File: config.mk
export PLATFORM = ihp-sg13g2
export DESIGN_NAME = noekeon_iter
export DESIGN_NICKNAME = d
export VERILOG_FILES = /design/src/rtl/noekeon_pkg.sv /design/src/rtl/noekeon_round.sv /design/src/rtl/noekeon_iter.sv
export SDC_FILE = /design/constraint.sdc
export NUM_CORES = 1
export LEC_CHECK = 0
export BUFFER_PORTS_ARGS = -buffer_cell sg13g2_buf_4
export CORE_AREA = 20 20 352 355
export CTS_CLUSTER_SIZE = 6
export DETAILED_ROUTE_END_ITERATION = 8
export DIE_AREA = 0 0 372 375
export PLACE_DENSITY_LB_ADDON = 0.3
export SLEW_MARGIN = 30
export SYNTH_ARGS = -nofsm -noshare
export SYNTH_HDL_FRONTEND = slang
export SYNTH_HIERARCHICAL = 1
export SYNTH_SLANG_ARGS = --single-unit
File: constraint.sdc
create_clock -name clk -period 12.8 [get_ports clk]
set_clock_uncertainty 0.2 [all_clocks]
set_input_delay 2.56 -clock clk [delete_from_list [all_inputs] [get_ports clk]]
set_output_delay 2.56 -clock clk [all_outputs]
set_load 0.05 [all_outputs]
File: src/rtl/noekeon_pkg.sv
// Noekeon primitives shared by the iterative core: round transforms, RC stepping,
// FSM encoding. Word i of a block (a_i) lives in bits [32*i +: 32].
package noekeon_pkg;

    typedef logic [3:0][31:0] blk_t;

    typedef enum logic [1:0] {
        S_IDLE = 2'd0,
        S_RUN  = 2'd1,
        S_DONE = 2'd2
    } state_t;

    localparam logic [7:0] RC_ENC_INIT = 8'h80;

    function automatic logic [31:0] rotl(input logic [31:0] x, input int n);
        return (x << n) | (x >> (32 - n));
    endfunction

    function automatic blk_t theta(input blk_t k, input blk_t a);
        blk_t        r;
        logic [31:0] t;
        r    = a;
        t    = r[0] ^ r[2];
        t    = t ^ rotl(t, 8) ^ rotl(t, 24);
        r[1] = r[1] ^ t;
        r[3] = r[3] ^ t;
        r    = r ^ k;
        t    = r[1] ^ r[3];
        t    = t ^ rotl(t, 8) ^ rotl(t, 24);
        r[0] = r[0] ^ t;
        r[2] = r[2] ^ t;
        return r;
    endfunction

    function automatic blk_t pi1(input blk_t a);
        return {rotl(a[3], 2), rotl(a[2], 5), rotl(a[1], 1), a[0]};
    endfunction

    function automatic blk_t pi2(input blk_t a);
        return {rotl(a[3], 30), rotl(a[2], 27), rotl(a[1], 31), a[0]};
    endfunction

    function automatic blk_t gamma(input blk_t a);
        blk_t        r;
        logic [31:0] t;
        r    = a;
        r[1] = r[1] ^ (~r[3] & ~r[2]);
        r[0] = r[0] ^ (r[2] & r[1]);
        t    = r[3];
        r[3] = r[0];
        r[0] = t;
        r[2] = r[2] ^ r[0] ^ r[1] ^ r[3];
        r[1] = r[1] ^ (~r[3] & ~r[2]);
        r[0] = r[0] ^ (r[2] & r[1]);
        return r;
    endfunction

    function automatic logic [7:0] xtime(input logic [7:0] x);
        return {x[6:0], 1'b0} ^ (x[7] ? 8'h1B : 8'h00);
    endfunction

    function automatic logic [7:0] inv_xtime(input logic [7:0] x);
        return {1'b0, x[7:1]} ^ (x[0] ? 8'h8D : 8'h00);
    endfunction

    // Decryption walks the RC sequence backwards, so it starts from RC[nround].
    function automatic logic [7:0] rc_dec_init(input int nround);
        logic [7:0] rc;
        rc = RC_ENC_INIT;
        for (int i = 0; i < nround; i++) rc = xtime(rc);
        return rc;
    endfunction

endpackage

File: src/rtl/noekeon_round.sv
// One combinational Noekeon round; mode selects where RC enters (before or after Theta).
module noekeon_round
    import noekeon_pkg::*;
(
    input  blk_t       a_in,
    input  blk_t       k,
    input  logic [7:0] rc_in,
    input  logic       mode,
    output blk_t       a_out,
    output logic [7:0] rc_out
);

    blk_t a_mix;

    always_comb begin
        a_mix = a_in;
        if (mode) begin
            a_mix    = theta(k, a_mix);
            a_mix[0] = a_mix[0] ^ {24'd0, rc_in};
        end else begin
            a_mix[0] = a_mix[0] ^ {24'd0, rc_in};
            a_mix    = theta(k, a_mix);
        end
    end

    assign a_out  = pi2(gamma(pi1(a_mix)));
    assign rc_out = mode ? inv_xtime(rc_in) : xtime(rc_in);

endmodule

File: src/rtl/noekeon_iter.sv
// Iterative Noekeon encrypt/decrypt (direct-key mode), UNROLL rounds per clock,
// valid/ready handshakes on both sides.
module noekeon_iter
    import noekeon_pkg::*;
#(
    parameter int NROUND = 16,
    parameter int UNROLL = 1
) (
    input  logic         clk,
    input  logic         rst,
    input  logic         in_valid,
    output logic         in_ready,
    input  logic         mode,
    input  logic [127:0] key,
    input  logic [127:0] data_in,
    output logic         out_valid,
    input  logic         out_ready,
    output logic [127:0] data_out
);

    localparam int         NCYC        = NROUND / UNROLL;
    localparam logic [5:0] CNT_LAST    = 6'(NCYC);
    localparam logic [7:0] RC_DEC_INIT = rc_dec_init(NROUND);

    state_t     state, state_nx;
    blk_t       st, wk, fin;
    logic [7:0] rc;
    logic       md;
    logic [5:0] cnt;

    blk_t       chain_a  [UNROLL+1];
    logic [7:0] chain_rc [UNROLL+1];

    assign chain_a[0]  = st;
    assign chain_rc[0] = rc;

    for (genvar g = 0; g < UNROLL; g++) begin : g_round
        noekeon_round u_round (
            .a_in   (chain_a[g]),
            .k      (wk),
            .rc_in  (chain_rc[g]),
            .mode   (md),
            .a_out  (chain_a[g+1]),
            .rc_out (chain_rc[g+1])
        );
    end

    // Output transform mirrors the round's RC/Theta ordering for each direction.
    always_comb begin
        fin = st;
        if (md) begin
            fin    = theta(wk, fin);
            fin[0] = fin[0] ^ {24'd0, rc};
        end else begin
            fin[0] = fin[0] ^ {24'd0, rc};
            fin    = theta(wk, fin);
        end
    end

    always_ff @(posedge clk or posedge rst) begin
        if (rst) state <= S_IDLE;
        else     state <= state_nx;
    end

    always_comb begin
        state_nx  = state;
        in_ready  = 1'b0;
        out_valid = 1'b0;
        case (state)
            S_IDLE: begin
                in_ready = 1'b1;
                if (in_valid) state_nx = S_RUN;
            end
            S_RUN:  if (cnt == CNT_LAST) state_nx = S_DONE;
            S_DONE: begin
                out_valid = 1'b1;
                if (out_ready) state_nx = S_IDLE;
            end
            default: state_nx = S_IDLE;
        endcase
    end

    // cnt counts completed round cycles; the cycle with cnt == NCYC only finalises.
    always_ff @(posedge clk or posedge rst) begin
        if (rst) begin
            st       <= '0;
            wk       <= '0;
            rc       <= '0;
            md       <= 1'b0;
            cnt      <= '0;
            data_out <= '0;
        end else begin
            case (state)
                S_IDLE: if (in_valid) begin
                    st  <= blk_t'(data_in);
                    wk  <= mode ? theta('0, blk_t'(key)) : blk_t'(key);
                    rc  <= mode ? RC_DEC_INIT : RC_ENC_INIT;
                    md  <= mode;
                    cnt <= '0;
                end
                S_RUN: begin
                    if (cnt == CNT_LAST) begin
                        data_out <= fin;
                    end else begin
                        st  <= chain_a[UNROLL];
                        rc  <= chain_rc[UNROLL];
                        cnt <= cnt + 6'd1;
                    end
                end
                default: ;
            endcase
        end
    end

endmodule

==> results of run 1 <==
[how the worst max path moves through the flow]
stage                          to  cells past startpoint  startpoint  slack, ns
floorplan            chain_a[128]                      1         rst       3.09
global placement    data_out[106]                     10         rst       7.71
detailed placement   data_out[44]                     10         rst       7.64
CTS                  data_out[50]                     10         rst       8.04
global route        data_out[110]                     10         rst       7.91
finish               data_out[50]                     10         rst       7.98
[sequential cells by signal, summed over array words and instances, names as in the netlist]
register,flops
chain_a,128
cnt,6
data_out,128
md,1
rc,8
state,2
wk,128
[cell usage in the layout (no fill, tap or decap), drive strengths merged]
cell,instances
nor2b,39
or2,4
and3,5
o21ai,107
nor3,77
xnor2,816
nand3b,37
nand2,455
a221oi,9
nor2,210
a21oi,59
buf,774
nand3,407
or3,7
xor2,317
nand4,36
a22oi,22
mux2,391
inv,21
dfrbpq,401
and4,1
nor4,4
a21o,134
or4,70
and2,19
nand2b,28
[worst min-delay path, cell delays in order, from the launching register on]
cell	delay [ns]
dfrbpq_1	0.17
nand2_1	0.04
o21ai_1	0.04
[layout make-up]
type,count,area (um2)
multi-input combinational,3254,39300
fill,5337,37900
sequential,401,19600
timing repair buffer,677,7740
clock buffer,97,4400
inverter,20,109
clock inverter,1,5.44
[stage by stage]
stage	instances	cell area [um2]	setup slack (ns)
floorplan	3910	61000	3.09
finish	4450	71200	7.98
global route	4450	71200	7.91
global placement	4352	66800	7.71
detailed placement	4352	66800	7.64
CTS	4450	71200	8.04
[layer usage]
metal / part of all wire (%) / global-route usage (%) / up-vias
Metal1: - / - / 14600
Metal2: 44 / 34.9 / 14300
Metal3: 48 / 27.5 / 1414
Metal4: 8.2 / 1.90 / 57
Metal5: 0.19 / 0 / -
[cells by family after synthesis]
| group | after synthesis |
|---|---|
| muxes | 391 |
| and+or+nand+nor | 1399 |
| DFF | 401 |
| xor gates and xnor gates | 1133 |
| buffers and inverters | 255 |
| AOI/OAI and AO/OA | 331 |
[synth_stat cells (all sizes together), types with 19 or more instances]
cell	instances	area, um2
inv	20	109
nand2	455	3300
xor2	317	4600
nor2	210	1530
nand2b	28	254
dfrbpq	401	19600
nor3	77	699
buf	235	2010
a21oi	59	535
or4	70	1020
a22oi	22	239
o21ai	107	971
xnor2	816	11800
nand4	36	392
a21o	134	1700
nand3b	37	470
nand3	407	3690
mux2	391	7100
nor2b	39	354
and2	19	172
==> results.md, run 1 <==
* Run status: finished with violations
* Failing checks: max-fanout violations
* Depth of the most critical reg-to-reg path at 9
* Drc violations at 0
* Data arrival time at the worst-slack endpoint at 4.78 ns
* CTS clk-pin slew, worst paths at 0.02 ns
* Max Freq at approximately 210 MHz
* Source-to-sink clock delay at the later pin of the worst-skew pair at between 0.3 and 0.4 ns
* Post-layout utilization of the core at 65.2%
* Count of cells along the worst hold path at 2
* Share of synthesized cell area in and, or, nand and nor gates at 19.9%
* Sequential cell area fraction in the yosys report at 32.2%
* Register bit total from synthesis at 401
* Multiplexer fraction of the synthesized cell area at 11.6%
* Final cycle utilization of the critical path at 37.7%
* Cell at the root of the clock tree: buf_16
* Combinational family with the most area after synthesis: XOR/XNOR gates
* Placed wire-length estimate at about 150000 um
* Signed area change from the synthesized netlist to the final layout at 16.6%
* Highest cell delay on the worst timing path at 0.29 ns
* CP delay by family, top: buffers and inverters
* Crit path cell chain: buf_4 > inv_1 > buf_1 > buf_1 > buf_1 > buf_1 > buf_1 > buf_1 > buf_1 > buf_1
* Sum of overflow across all layers after global routing at 0
* Worst hold path endpoint: data_out[108]
* Residual antenna-violating net count after detailed routing at 0
* TritonRoute pass-1 iters at 5
* Total wire length at 175000 um
* Wire length of the first global-routing pass at 243000 um
* Core Footprint at 109000 um2
* Initial drt markers at 2494
* Crit path max-delay cell type: buf_1
* Post-CTS Setup Inserts at 0
* Metal4 WL at ~14000 um
* Max-cap viol count at 0
* Average wire per cell in the routed design at 39.2 um
* Post-layout net count at 4699
* Final critical path time including I/O delays and setup at around 4.8 ns
* Number of library cell types mapped by synthesis at 32
* Crit path max fanout at 8
* GRT Resource Usage Total at 15.9%
* Min-delay worst type: flip-flop to flip-flop
* Synthesized net count at 4171
* Critical Path RT at roughly 13 ns
* Count of input and output buffers at 390
* IO Pins at between 300 and 400
* Pin slew with the least headroom to its limit at approximately 0.67 ns
* Max clock buf depth at 3
* Share of the synthesized netlist area taken by xor and xnor gates at between 20% and 30%
* Antenna violations before repair at 0
* Number of buffers inserted by hold repair at cts at 0
* Metal2 wire length at 76500 um
* Detail-routed via count per cell at 6.82
* Most used cell, CP: buf_1
* Clock H-tree levels at 4
* Hold violation total from the final report at 0
* Max_slew headroom at 73.4%
* Worst hold start: data_out[108]
* Total standard cell area after synthesis at between 60000 and 70000 um2
* Destination of the worst register-to-register timing path: chain_a[197]
* Final max-slew violation count at 0
* Die span in y at 375 um
* Clock tree from TritonCTS: done
* Register-to-Register Setup Slack at 9.90 ns
* Number of clock buffers inserted by TritonCTS at 84
* Crit start category: input pin
* Mapped Cells at 3910
* Setup_tns at 0 ns
* Die boundary width at approximately 370 um
* Die area at around 140000 um2
* Cts repair resizes at 0
* Yosys warnings at 4
* Metal3 WL at 83400 um
* Final number of setup-violating endpoints at 0
* Setup repair after global routing missed its margin: false
* Via count of the first global-routing pass at 29300
* Worst hold slack at 0.0826 ns
* Critical path type: input pin to asynchronous set/reset pin
* Number of clock sinks seen by CTS at 401
* Share of cells above drive strength 1 at between 10 and 15%
* Worst R2R Start: wk[109]
* Diode insertion count for antenna repair at 0
* Synthesized area per cell at between 15 and 20 um2
* Routability Congestion at 0.613
* Vias post-DR at 30300
* Taps Inserted at 0
* CP Capture Type: asynchronous set/reset pin
* Starting utilization of the core area at 55.9%
* Post-synth top flop: dfrbpq_1
* Buffers plus inverters on the worst setup path at 10
* Pin count of the biggest net entering global routing at 17
* Compound-gate portion of the synthesized area at 5.86%
* Max-fanout violation count at 1
* Number of rows in the core area at 87
Power of run 1 is not shown: default switching activity piles up to over one toggle a cycle in this logic, so the estimate is an artifact.
==> run 2: changes to the inputs <==
--- a/config.mk
+++ b/config.mk
@@ -5,11 +5,12 @@
 export SDC_FILE = /design/constraint.sdc
 export NUM_CORES = 1
 export LEC_CHECK = 0
+export ABC_AREA = 1
 export BUFFER_PORTS_ARGS = -buffer_cell sg13g2_buf_4
-export CORE_AREA = 20 20 352 355
+export CORE_AREA = 20 20 333 336
 export CTS_CLUSTER_SIZE = 6
 export DETAILED_ROUTE_END_ITERATION = 8
-export DIE_AREA = 0 0 372 375
+export DIE_AREA = 0 0 353 356
 export PLACE_DENSITY_LB_ADDON = 0.3
 export SLEW_MARGIN = 30
 export SYNTH_ARGS = -nofsm -noshare
==> constraint.sdc (replaced) <==
create_clock -name clk -period 4.57 [get_ports clk]
set_clock_uncertainty 0.2 [all_clocks]
set_input_delay 0.914 -clock clk [delete_from_list [all_inputs] [get_ports clk]]
set_output_delay 0.914 -clock clk [all_outputs]
set_load 0.05 [all_outputs]
==> results.md, run 2 <==
* Worst hold start: data_out[46]
* Number of clock sinks seen by CTS at 401 (unchanged)
* Depth of the most critical reg-to-reg path at 18 (+9)
* Total wire length at 159000 um (-9.2%)
* CP Capture Type: flip-flop
* Initial drt markers at 2275 (-8.8%)
* Die boundary width at 353 um (-5.1%)
* Die area at 126000 um2 (-9.9%)
* Synthesized net count at 3941 (-5.5%)
* Final cycle utilization of the critical path at just over 60%
* Clock H-tree levels at 4 (unchanged)
* Compound-gate portion of the synthesized area at 12.5% (+6.6 points)
* Buffers plus inverters on the worst setup path at 2 (-8)
* Metal4 track demand over resource in global routing at 1.85% (-0.046 points)
* Core Footprint at 96900 um2 (-11%)
* Setup_tns at 0 ns (unchanged)
* Source-to-sink clock delay at the later pin of the worst-skew pair at 0.33 ns (-0.02 ns)
* Critical path type: flip-flop to flip-flop
* Pin slew with the least headroom to its limit at 0.539 ns (-0.127 ns)
* CTS clk-pin slew, worst paths at 0.03 ns (about the same)
* Post-synthesis cell type with the largest combined area: dfrbpq_1
* Share of cells above drive strength 1 at 14.3% (+3.2 points)
* Number of buffers inserted by hold repair at cts at 0 (unchanged)
* Pin count of the biggest net entering global routing at 17 (unchanged)
* TritonRoute pass-1 iters at 5 (unchanged)
* Max-fanout violation count at 1 (unchanged)
* Taps Inserted at 0 (unchanged)
* Final max-slew violation count at 0 (unchanged)
* Multiplexer fraction of the synthesized cell area at 0% (-12 points)
* CP delay by family, top: simple AND/OR/NAND/NOR gates
* Count of cells along the worst hold path at 2 (unchanged)
* Combinational family with the most area after synthesis: XOR/XNOR gates
* Hold violation total from the final report at 0 (unchanged)
* Worst hold slack at 0.0930 ns (+0.0103 ns)
* Antenna violations before repair at 0 (unchanged)
* Number of rows in the core area at 82 (-5.7%)
* Post-CTS Setup Inserts at 0 (unchanged)
* Cell at the root of the clock tree: buf_16
* Metal3 track demand over resource in global routing at 29.1% (+1.7 points)
* Setup repair after global routing missed its margin: false
* Most used cell, CP: nand2_1
* Clock tree from TritonCTS: done
* Filler cells at 4721 (-12%)
* Highest cell delay on the worst timing path at 0.38 ns (+0.09 ns)
* Data arrival time at the worst-slack endpoint at 2.79 ns (-1.99 ns)
* Drc violations at 0 (unchanged)
* Area of combinational cells with multiple inputs at 32100 um2 (-18%)
* Sequential cell area fraction in the yosys report at 36.2% (+4.0 points)
* Crit path max-delay cell type: dfrbpq_1
* Destination of the worst register-to-register timing path: chain_a[137]
* Critical Path RT at 4.57 ns (-8.19 ns)
* IO Pins at 391 (unchanged)
* Sum of overflow across all layers after global routing at 0 (unchanged)
* Routability Congestion at 0.610 (-0.54%)
* Number of clock buffers inserted by TritonCTS at 84 (unchanged)
* Diode insertion count for antenna repair at 0 (unchanged)
* Mapped Cells at 3680 (-5.9%)
* Starting utilization of the core area at 56.1% (+0.14 points)
* Worst hold path endpoint: data_out[46]
* Top-count cell post-synth: xnor2_1
* Vias post-DR at 27500 (-9.4%)
* Crit path cell chain: inv_4 > buf_1 > nand3_1 > nand3_1 > nand2_2 > nand2_1 > nand2_1 > xnor2_1 > xnor2_1 > nand2_1 > o21ai_1 > nor2_1 > nor2_1 > nand3_1 > nand2_1 > nand2b_1 > o21ai_1 > a21oi_1
* Placed Area at 60300 um2 (-9.7%)
* Die span in y at 356 um (-5.1%)
* Cts repair resizes at 0 (unchanged)
* Number of library cell types mapped by synthesis at 31 (-3.1%)
* Metal2 layer usage reported by global route at 33.6% (-1.3 points)
* Area share of the largest cell type after synthesis at 36.2% (+4.0 points)
* Synthesized area per cell at 14.8 um2 (-5.4%)
* Most common library cell in the layout ignoring fill and taps: xnor2_1
* Post-route cell area at 64700 um2 (-9.1%)
* Ranking of synthesized cells by instance count: xnor2_1, nand2_1, dfrbpq_1
* Commonest cells after routing, fill and taps aside: xnor2_1, nand2_1, dfrbpq_1, buf_4, xor2_1
* Max Freq at 359 MHz
* Max-cap viol count at 0 (unchanged)
* Wire length of the first global-routing pass at 221000 um (-9.1%)
* Residual antenna-violating net count after detailed routing at 0 (unchanged)
* Post-synth top flop: dfrbpq_1
* Average wire per cell in the routed design at 37.2 um (-5.2%)
* GR peak layer: Metal2
* Max_slew headroom at 78.5% (+5.1 points)
* Count of input and output buffers at 390 (unchanged)
* Final critical path time including I/O delays and setup at 2.79 ns
* Register area at 19600 um2 (unchanged)
* GRT Resource Usage Total at 16.0% (+0.18 points)
* Run status: finished with violations
* Share of synthesized cell area in and, or, nand and nor gates at 16.9% (-3.0 points)
* Final number of setup-violating endpoints at 0 (unchanged)
* Yosys warnings at 4 (unchanged)
* Register bit total from synthesis at 401 (unchanged)
* Max clock buf depth at 3 (unchanged)
* Post-layout net count at 4513 (-4.0%)
* Placed wire-length estimate at 135000 um (-9.1%)
* Min-delay worst type: flip-flop to flip-flop
* Via count of the first global-routing pass at 26700 (-8.8%)
* Register-to-Register Setup Slack at 1.78 ns (-8.12 ns)
* Failing checks: max-fanout violations
* Crit start category: flip-flop
* Worst R2R Start: md
* Detail-routed via count per cell at 6.45 (-5.5%)
* Total standard cell area after synthesis at 54300 um2 (-11%)
* Share of the synthesized netlist area taken by xor and xnor gates at 29.8% (+2.8 points)
* Signed area change from the synthesized netlist to the final layout at 19.1%
* Leading cell types by total area after synthesis: dfrbpq_1, xnor2_1, xor2_1, o21ai_1, nand2_1
* Crit path max fanout at 8 (unchanged)
-- run 2: cells by family (layout without fill, tap and decap cells) --
logic type	Yosys count	after routing
buffers and inverters	333	917
and+or+nand+nor	1130	1130
AOI/OAI and AO/OA	701	701
xor gates and xnor gates	1115	1115
DFF	401	401
-- run 2: worst max-delay path by stage --
stage | cells past startpoint | slack (ns) | from | endpoint
2_1_floorplan | 1 | 1.52 | rst | chain_a[128]
3_3_place_gp | 10 | 1.83 | in_valid | chain_a[147]
3_5_place_dp | 10 | 1.80 | in_valid | chain_a[207]
4_1_cts | 13 | 1.81 | wk[108] | chain_a[153]
5_1_grt | 18 | 1.68 | md | chain_a[137]
6_report | 18 | 1.78 | md | chain_a[137]
-- run 2: through the flow --
stage | instances | util, % | setup WS [ns]
after CTS | 4264 | 66.8 | 1.81
after detailed placement | 4166 | 62.2 | 1.80
after floorplan | 3680 | - | 1.52
after global placement | 4166 | 62.2 | 1.83
after global routing | 4264 | 66.8 | 1.68
final | 4264 | 66.8 | 1.78
-- run 2: tightest hold or removal path, delay by kind of cell (launching register included) --
kind / cells / cell delay, ns
and+or+nand+nor: 2 / 0.08
DFF: 1 / 0.17
-- run 2: cell type report --
type                            count  area share (%)
Clock buffer                       97            6.80
Clock inverter                      1         0.00842
Inverter                          178            1.56
Multi-Input combinational cell   2946            49.7
Sequential cell                   401            30.4
Timing Repair Buffer              641            11.6
-- run 2: per-layer routing --
layer	part of all wire (%)	wire length, um	vias up
Metal3	50	79300	1318
Metal1	-	-	13400
Metal4	8.0	12700	61
Metal5	0.56	884	-
Metal2	41	65600	12800
Power of run 2 is left out for the same reason.
